`src/rtl/temp_pkg.sv`:
```
// Shared types and default sizing for the timer datapath and its control-unit benches.
package temp_pkg;

    typedef enum logic [1:0] {IDLE, RUN, DONE} temp_state_t;

    localparam int unsigned TEMP_WIDTH     = 8;
    localparam int unsigned TEMP_PRESC_DIV = 10;

endpackage

```
`src/rtl/temp_prescaler.sv`:
```
// Modulo-PRESC_DIV cycle counter; tc marks the last cycle of a time unit while enabled.
module temp_prescaler #(
    parameter int unsigned PRESC_DIV = 10
) (
    input  logic Ck,
    input  logic Clr,
    input  logic clr_cnt,
    input  logic en,
    output logic tc
);

    localparam int unsigned PW = (PRESC_DIV > 2) ? $clog2(PRESC_DIV) : 1;
    localparam logic [PW-1:0] LAST = PW'(PRESC_DIV - 1);

    logic [PW-1:0] cnt_q;
    logic [PW-1:0] cnt_d;

    always_comb begin
        cnt_d = cnt_q;
        tc    = 1'b0;
        if (clr_cnt) begin
            cnt_d = '0;
        end else if (en) begin
            if (cnt_q == LAST) begin
                cnt_d = '0;
                tc    = 1'b1;
            end else begin
                cnt_d = cnt_q + PW'(1);
            end
        end
    end

    always_ff @(posedge Ck or negedge Clr) begin
        if (!Clr) begin
            cnt_q <= '0;
        end else begin
            cnt_q <= cnt_d;
        end
    end

endmodule

```
`src/rtl/temp_count_dp.sv`:
```
// Loadable down-counter in prescaled time units with expiry flag RC.
// Define TEMP_RELOAD_EN for periodic mode (reload from latched preset instead of stopping).
module temp_count_dp
    import temp_pkg::*;
#(
    parameter int unsigned WIDTH     = TEMP_WIDTH,
    parameter int unsigned PRESC_DIV = TEMP_PRESC_DIV
) (
    input  logic             Ck,
    input  logic             Clr,
    input  logic             Ld,
    input  logic             CE,
    input  logic [WIDTH-1:0] D,
    output logic [WIDTH-1:0] Q,
    output logic             Tick,
    output logic             RC
);

    temp_state_t      state_q, state_d;
    logic [WIDTH-1:0] q_q, q_d;
    logic             tick_q, tick_d;
    logic             rc_q, rc_d;
    logic             presc_en_c;
    logic             presc_tc_c;
`ifdef TEMP_RELOAD_EN
    logic [WIDTH-1:0] p_q, p_d;
`endif

    // Load has priority, so the prescaler only advances on genuine counting cycles.
    assign presc_en_c = (state_q == RUN) && CE && !Ld;

    temp_prescaler #(
        .PRESC_DIV (PRESC_DIV)
    ) u_presc (
        .Ck      (Ck),
        .Clr     (Clr),
        .clr_cnt (Ld),
        .en      (presc_en_c),
        .tc      (presc_tc_c)
    );

    always_comb begin
        state_d = state_q;
        q_d     = q_q;
        tick_d  = 1'b0;
        rc_d    = rc_q;
`ifdef TEMP_RELOAD_EN
        p_d     = p_q;
`endif
        if (Ld) begin
            q_d = D;
`ifdef TEMP_RELOAD_EN
            p_d = D;
`endif
            if (D != '0) begin
                state_d = RUN;
                rc_d    = 1'b0;
            end else begin
                state_d = DONE;
                rc_d    = 1'b1;
            end
        end else begin
            case (state_q)
                RUN: begin
`ifdef TEMP_RELOAD_EN
                    rc_d = 1'b0;
`endif
                    if (presc_tc_c) begin
                        tick_d = 1'b1;
                        if (q_q == WIDTH'(1)) begin
`ifdef TEMP_RELOAD_EN
                            q_d  = p_q;
                            rc_d = 1'b1;
`else
                            q_d     = '0;
                            state_d = DONE;
                            rc_d    = 1'b1;
`endif
                        end else begin
                            q_d = q_q - WIDTH'(1);
                        end
                    end
                end
                default: ;
            endcase
        end
    end

    always_ff @(posedge Ck or negedge Clr) begin
        if (!Clr) begin
            state_q <= IDLE;
            q_q     <= '0;
            tick_q  <= 1'b0;
            rc_q    <= 1'b0;
`ifdef TEMP_RELOAD_EN
            p_q     <= '0;
`endif
        end else begin
            state_q <= state_d;
            q_q     <= q_d;
            tick_q  <= tick_d;
            rc_q    <= rc_d;
`ifdef TEMP_RELOAD_EN
            p_q     <= p_d;
`endif
        end
    end

    assign Q    = q_q;
    assign Tick = tick_q;
    assign RC   = rc_q;

endmodule
```
`config.mk`:
```
export PLATFORM = ihp-sg13g2
export DESIGN_NAME = temp_count_dp
export DESIGN_NICKNAME = d
export VERILOG_FILES = /design/src/rtl/temp_pkg.sv /design/src/rtl/temp_prescaler.sv /design/src/rtl/temp_count_dp.sv
export SDC_FILE = /design/constraint.sdc
export NUM_CORES = 1
export LEC_CHECK = 0
export BUFFER_PORTS_ARGS = -buffer_cell sg13g2_buf_4
export CORE_AREA = 25 25 88 91
export DETAILED_ROUTE_END_ITERATION = 7
export DIE_AREA = 0 0 113 116
export REMOVE_ABC_BUFFERS = 1
export SLEW_MARGIN = 40
export SYNTH_ARGS = -nofsm -noshare
export SYNTH_HDL_FRONTEND = slang
export SYNTH_SLANG_ARGS = --single-unit
```
`constraint.sdc`:
```
create_clock -name Ck -period 1.1 [get_ports Ck]
set_input_delay 0.11 -clock Ck [delete_from_list [all_inputs] [get_ports Ck]]
set_output_delay 0.11 -clock Ck [all_outputs]
set_load 0.02 [all_outputs]
```
==> results.py, run 1 <==
metrics = {
    "synth": {
        "synth_top_area_share_pct": 46.9,
        "yosysTopAreaCell": "dfrbpq_1",
        "synth_cell_type_count": 24,
        "syn_inst": 95,
        "synth_area_per_cell_sq_um": 16.5,
        "ys_warn_count": 1,
        "ys_seq_area_share_pct": 46.9,
        "yosys-top-cells-area": "dfrbpq_1, o21ai_1, nor4_1",
        "mappedNetlistArea_sq_um": 1570,
        "synth_seq_cells": 15,
    },
    "timing": {
        "fin_worst_skew_ns": 0.00455,
        "fin_ws_ns": 0.104,
        "fmax_mhz": 1000,
        "period_share_pct": 90.5,
        "drv_fanout": 0,
        "min_period_ns": 0.996,
        "tightestPinTransition_ns": 0.232,
        "maxSlewViolCount": 0,
        "rsz0062_at_grt": "false",
        "finalHoldViolCount": 0,
        "relSlewSlack_pct": 90.7,
        "setup_viol": 0,
    },
    "finish": {
        "utilization_pct": 48.6,
        "nets": 140,
        "final_common_cell": "buf_4",
        "drive_above_1_share_pct": 23.6,
        "diodes": 0,
        "n_fill_cell": 237,
        "final_cell_mix": "buf_4, dfrbpq_1, o21ai_1",
        "area_growth_pct": 24.4,
        "final_area_sq_um": 1950,
    },
    "floorplanning": {
        "initial_core_util_pct": 39.1,
        "die_w_microns": 113,
        "die_h_microns": 116,
        "dieArea_sq_um": 13100,
        "coreArea_sq_um": 4010,
        "nWellTaps": 0,
        "placementRows": 17,
        "io_pins": 22,
    },
    "worst_hold_path": {
        "hold_class": "primary input to register",
        "min_to": "Q[2]$_DFFE_PN0P_",
        "hold_depth": 3,
        "min_from": "D[2]",
    },
    "clock_tree": {
        "path_clk_slew_ns": 0.05,
        "cts_made_buffers": 5,
        "cts_sinks": 15,
        "cts-htree-levels": 2,
        "cts-root-buf": "buf_2",
        "clk_latency_ns": 0.19,
        "cts_tree": "built",
        "clockBufferDepth": 2,
    },
    "grt": {
        "grt_pass1_wl_microns": 4820,
        "grt_use_total_pct": 3.48,
        "grt_overflow_total": 0,
        "grt_antenna_before_repair": 0,
        "grt_pass1_vias": 791,
        "grt_max_degree": 9,
    },
    "drt": {
        "firstDrtPassIters": 4,
        "wire_per_inst_microns": 24.3,
        "ant_nets": 0,
        "routed_wl_microns": 3080,
        "drc": 0,
        "num_vias": 787,
        "dr.first_iter.drc_count": 30,
        "viasPerCell": 6.20,
    },
    "worst_setup_path": {
        "cp_max_fo": 7,
        "r2r_cells": 4,
        "critPathKind": "register to register",
        "r2r-start": "u_presc.cnt_q[2]$_DFFE_PN0P_",
        "worst_r2r_endpoint": "Q[5]$_DFFE_PN0P_",
        "r2r_setup_slack_ns": 0.10,
        "cp_data_arrival_time_ns": 1.06,
        "worst_setup_path_start_kind": "register",
        "crit_required_ns": 1.17,
        "worstSetupEndpointType": "register",
    },
    "power": {
        "cellPowerDensity_nw_per_um2": 600,
        "leakage_nw": 139,
        "irDropWorstVdd_mv": 4.67,
    },
    "placement": {
        "gp_congestion": 0.504,
        "portBuffers": 21,
        "dpl.hpwl_microns": 2500,
        "place_area_sq_um": 1890,
        "dpl_worst_slack_ns": 0.0773,
    },
    "run": {
        "cap_viol_max_count": 0,
    },
    "status": {
        "run_status": "complete, no violations",
    },
}
==> cells in the mapped netlist <==
| cell type | number |
|---|---|
| nand3b_1 | 2 |
| buf_2 | 1 |
| or3_1 | 5 |
| or4_1 | 5 |
| xor2_1 | 1 |
| nor3_1 | 2 |
| a22oi_1 | 1 |
| buf_4 | 2 |
| or2_1 | 1 |
| a21o_1 | 1 |
| nand3_1 | 4 |
| dfrbpq_1 | 15 |
| nor2b_1 | 5 |
| buf_1 | 2 |
| o21ai_1 | 10 |
| a21oi_1 | 3 |
| nor2_1 | 5 |
| xnor2_1 | 6 |
| mux2_1 | 1 |
| nor4_1 | 8 |
| nand2b_2 | 2 |
| nand2_1 | 8 |
| nor3_2 | 1 |
| inv_1 | 4 |
==> critical path, cell delays in order (launching register included) <==
cell	delay [ns]
dfrbpq_1	0.21
nand2b_2	0.18
or3_1	0.25
or4_1	0.20
nand3_1	0.04
==> cells by family (layout without fill, tap and decap cells) <==
| kind of cell | count (synthesis) | count (layout) | synth area share (%) |
|---|---|---|---|
| multiplexers | 1 | 1 | 1.16 |
| buffers and inverters | 9 | 41 | 4.75 |
| AND/OR/NAND/NOR | 48 | 48 | 31.7 |
| flip-flops | 15 | 15 | 46.9 |
| AO/OA/AOI/OAI | 15 | 15 | 9.03 |
| XOR/XNOR | 7 | 7 | 6.48 |
==> area by class of cell <==
class	instances	area, sq um	area share (%)
inverters	4	21.8	1.12
multi-input cells	71	758	38.9
repair buffers	31	385	19.7
clock inverters	1	5.44	0.279
flip-flops and latches	15	735	37.7
clock buffers	5	45.4	2.33
==> stage by stage <==
step	setup TNS (ns)	hold WS, ns	total power [W]	cells
floorplan	-0.184	0.163	0.000872	90
global placement	0	0.282	0.000967	120
detailed placement	0	0.285	0.000969	120
CTS	0	0.0822	0.00118	126
global route	0	0.0672	0.00123	127
finish	0	0.0876	0.00117	127
==> per-layer routing <==
layer	wire length [microns]	global-route usage, %
Metal5	0	0
Metal2	1620	8.79
Metal3	1400	5.43
Metal4	65	0
==> how the worst max path moves through the flow <==
| stage | from | to | slack [ns] | depth (start not counted) |
|---|---|---|---|---|
| 2_1_floorplan | state_q[1]$_DFFE_PN0P_ | Q[5]$_DFFE_PN0P_ | -0.06 | 4 |
| 3_3_place_gp | state_q[1]$_DFFE_PN0P_ | Q[6]$_DFFE_PN0P_ | 0.11 | 4 |
| 3_5_place_dp | state_q[1]$_DFFE_PN0P_ | Q[7]$_DFFE_PN0P_ | 0.08 | 4 |
| 4_1_cts | state_q[1]$_DFFE_PN0P_ | Q[5]$_DFFE_PN0P_ | 0.06 | 4 |
| 5_1_grt | u_presc.cnt_q[1]$_DFFE_PN0P_ | Q[3]$_DFFE_PN0P_ | 0.02 | 5 |
| 6_report | u_presc.cnt_q[2]$_DFFE_PN0P_ | Q[5]$_DFFE_PN0P_ | 0.10 | 4 |
==> sequential cells by signal (all words and copies together), names as in the netlist <==
| signal | flops |
|---|---|
| u_presc.cnt_q | 4 |
| Q | 8 |
| state_q | 2 |
| Tick | 1 |
==> timing repair <==
action	in CTS	in global routing
hold buffers	0	0
resized for setup	0	0
endpoints found under the hold margin	0	0
endpoints found under the setup margin	0	1
setup buffers	0	1
==> where the power goes <==
part	internal [W]	total, W	switching, W
Clock	0.0000922	0.000210	0.000118
Sequential	0.000769	0.000793	0.0000235
Combinational	0.0000859	0.000168	0.0000820
Total	0.000947	0.00117	0.000223
Power figures use the tool's default switching activity.
==> inputs of run 2 (changes only) <==
--- a/config.mk
+++ b/config.mk
@@ -5,10 +5,12 @@
 export SDC_FILE = /design/constraint.sdc
 export NUM_CORES = 1
 export LEC_CHECK = 0
+export ABC_AREA = 1
 export BUFFER_PORTS_ARGS = -buffer_cell sg13g2_buf_4
 export CORE_AREA = 25 25 88 91
 export DETAILED_ROUTE_END_ITERATION = 7
 export DIE_AREA = 0 0 113 116
+export PLACE_DENSITY = 0.68
 export REMOVE_ABC_BUFFERS = 1
 export SLEW_MARGIN = 40
 export SYNTH_ARGS = -nofsm -noshare
==> run 2 against run 1 <==
- synthesized cell count rose by 49%
- flip-flop and latch count is the same
- wire length increased by 20%
- cell count is 35% higher
- clock power barely moved
- via count up 20%
- synthesized area rose by 12%
- utilization rose by 4.4 points
- die area is the same
- design area grew 9.0%
- critical path type unchanged
- largest cell class unchanged
- largest power group unchanged
==> results.py, run 2 <==
metrics = {
    "status": {
        "run_status": "complete, no violations",
    },
    "grt": {
        "grt_pass1_wl_microns": 6060,
        "grt_max_degree": 9,
        "grt_antenna_before_repair": 0,
        "grt_pass1_vias": 979,
        "grt_overflow_total": 0,
        "grt_use_total_pct": 4.28,
    },
    "drt": {
        "ant_nets": 0,
        "routed_wl_microns": 3700,
        "num_vias": 944,
        "dr.first_iter.drc_count": 59,
        "viasPerCell": 5.49,
        "firstDrtPassIters": 4,
        "wire_per_inst_microns": 21.5,
        "drc": 0,
    },
    "timing": {
        "setup_tns_ns": 0,
        "finalHoldViolCount": 0,
        "min_period_ns": 0.933,
        "fmax_mhz": 1070,
        "fin_worst_skew_ns": 0.00366,
        "drv_fanout": 0,
        "tightestPinTransition_ns": 0.243,
        "setup_viol": 0,
        "relSlewSlack_pct": 90.3,
        "period_share_pct": 84.8,
        "maxSlewViolCount": 0,
        "rsz0062_at_grt": "false",
    },
    "finish": {
        "final_area_sq_um": 2130,
        "largest_reg_flops": 8,
        "drive_above_1_share_pct": 21.5,
        "final_cells": 172,
        "area_growth_pct": 21.6,
        "final_common_cell": "nand2_1",
        "final_cell_mix": "nand2_1, nor2_1, buf_4",
        "diodes": 0,
        "nets": 185,
    },
    "worst_hold_path": {
        "hold_class": "primary input to register",
    },
    "clock_tree": {
        "cts-htree-levels": 2,
        "cts_made_buffers": 5,
        "cts_hold_buf": 0,
        "cts_setup_buffers": 0,
        "cts_resized": 0,
        "cts_tree": "built",
        "clk_latency_ns": 0.18,
        "path_clk_slew_ns": 0.05,
        "cts_sinks": 15,
        "cts-root-buf": "buf_2",
        "clockBufferDepth": 2,
    },
    "power": {
        "switching_share_pct": 22.8,
        "p_sw_w": 0.000298,
        "p_int_w": 0.00101,
        "total_power_w": 0.00131,
        "irDropWorstVdd_mv": 9.60,
        "seq_power_share_pct": 64.9,
        "p_comb_share_pct": 19.0,
        "leakage_nw": 125,
        "cellPowerDensity_nw_per_um2": 615,
        "clkPwrFrac_pct": 16.1,
    },
    "floorplanning": {
        "die_w_microns": 113,
        "dieArea_sq_um": 13100,
        "io_pins": 22,
        "coreArea_sq_um": 4010,
        "initial_core_util_pct": 43.6,
        "nWellTaps": 0,
        "placementRows": 17,
        "die_h_microns": 116,
    },
    "synth": {
        "yosysTopAreaCell": "dfrbpq_1",
        "yosys-top-cells-area": "dfrbpq_1, nand2_1, nor2_1",
        "syn_inst": 142,
        "ys_warn_count": 1,
        "synthTopCellsByCount": "nand2_1, nor2_1, dfrbpq_1",
        "ys_seq_area_share_pct": 42.0,
        "synth_cell_type_count": 19,
        "yosysMostFrequentCell": "nand2_1",
        "mappedNetlistArea_sq_um": 1750,
        "synth_seq_cells": 15,
        "synth_area_per_cell_sq_um": 12.3,
        "dominantRegCellSynth": "dfrbpq_1",
        "synth_top_area_share_pct": 42.0,
    },
    "worst_setup_path": {
        "cp_data_arrival_time_ns": 1.00,
        "worstSetupEndpointType": "register",
        "worst_setup_path_start_kind": "register",
        "critPathKind": "register to register",
        "crit_required_ns": 1.17,
        "cp_max_fo": 7,
    },
    "placement": {
        "dpl.hpwl_microns": 3110,
        "gp_congestion": 0.478,
        "place_area_sq_um": 2080,
        "portBuffers": 21,
        "placedCellCount": 166,
    },
    "run": {
        "cap_viol_max_count": 0,
    },
}
-- run 2: changes by cell type after synthesis, moves of 4 or more --
| cell | previous run | this run |
|---|---|---|
| inv_1 | 4 | 12 |
| nor2_1 | 5 | 26 |
| nor4_1 | 8 | 0 |
| or4_1 | 5 | 0 |
| nand2_2 | 0 | 4 |
| or3_1 | 5 | 0 |
| nand3_1 | 4 | 11 |
| nand2_1 | 8 | 40 |
| nor3_1 | 2 | 6 |
-- run 2: layout make-up --
| cell class | count | area, sq um |
|---|---|---|
| Timing Repair Buffer | 26 | 341 |
| Sequential cell | 15 | 735 |
| Clock inverter | 1 | 5.44 |
| Inverter | 16 | 98.0 |
| Multi-Input combinational cell | 109 | 902 |
| Clock buffer | 5 | 45.4 |
| Fill cell | 254 | 1880 |
-- run 2: path summary, 6_finish.rpt --
| path | startpoint | end | slack (ns) | cells after the start |
|---|---|---|---|---|
| setup / recovery | state_q[1]$_DFFE_PN0P_ | Q[5]$_DFFE_PN0P_ | 0.17 | 9 |
| hold / removal | Ld | Tick$_DFF_PN0_ | 0.11 | 2 |
| setup reg to reg | state_q[1]$_DFFE_PN0P_ | Q[5]$_DFFE_PN0P_ | 0.17 | 9 |
| hold reg to reg | Q[6]$_DFFE_PN0P_ | Q[6]$_DFFE_PN0P_ | 0.32 | 2 |
| max in group asynchronous | Clr | Tick$_DFF_PN0_ | 0.64 | 2 |
| min in group asynchronous | Clr | Q[6]$_DFFE_PN0P_ | 0.15 | 1 |
-- run 2: stage by stage --
stage          setup WS (ns)  util (%)  hold WS [ns]
2_1_floorplan          0.264         -         0.174
3_3_place_gp           0.182      51.8         0.298
3_5_place_dp           0.174      51.8         0.299
4_1_cts                0.148      53.0         0.101
5_1_grt               0.0520      53.0        0.0955
6_report               0.167      53.0         0.109
-- run 2: power groups by stage --
stage,Clock [W],Sequential (W),Combinational [W]
3_3_place_gp,0,0.000855,0.000248
5_1_grt,0.000241,0.000856,0.000279
4_1_cts,0.000220,0.000849,0.000252
2_1_floorplan,0,0.000868,0.000119
3_5_place_dp,0,0.000859,0.000250
6_report,0.000211,0.000848,0.000248
-- run 2: cell families (layout without fill, tap and decap cells) --
family / after synthesis / in the layout / share of synthesized area [%]
AO/OA/AOI/OAI: 10 / 10 / 5.29
XOR/XNOR: 3 / 3 / 2.49
buffers and inverters: 18 / 48 / 6.43
flip-flops: 15 / 15 / 42.0
AND/OR/NAND/NOR: 96 / 96 / 43.8
-- run 2: worst max-delay path, cell delays in order (launching register included) --
cell	delay, ns
dfrbpq_1	0.22
inv_4	0.04
nand2_2	0.06
nor2b_2	0.10
nand2_2	0.09
nand2_2	0.10
inv_2	0.07
nor2_2	0.05
nand2_1	0.05
nand2_1	0.04
-- run 2: metal layers --
metal	wire length, microns	share of wire, %	vias up	track usage (%)
Metal5	0	0	-	0
Metal4	89	2.4	0	0
Metal3	1530	41	15	6.58
Metal2	2080	56	413	11.0
Metal1	-	-	516	-
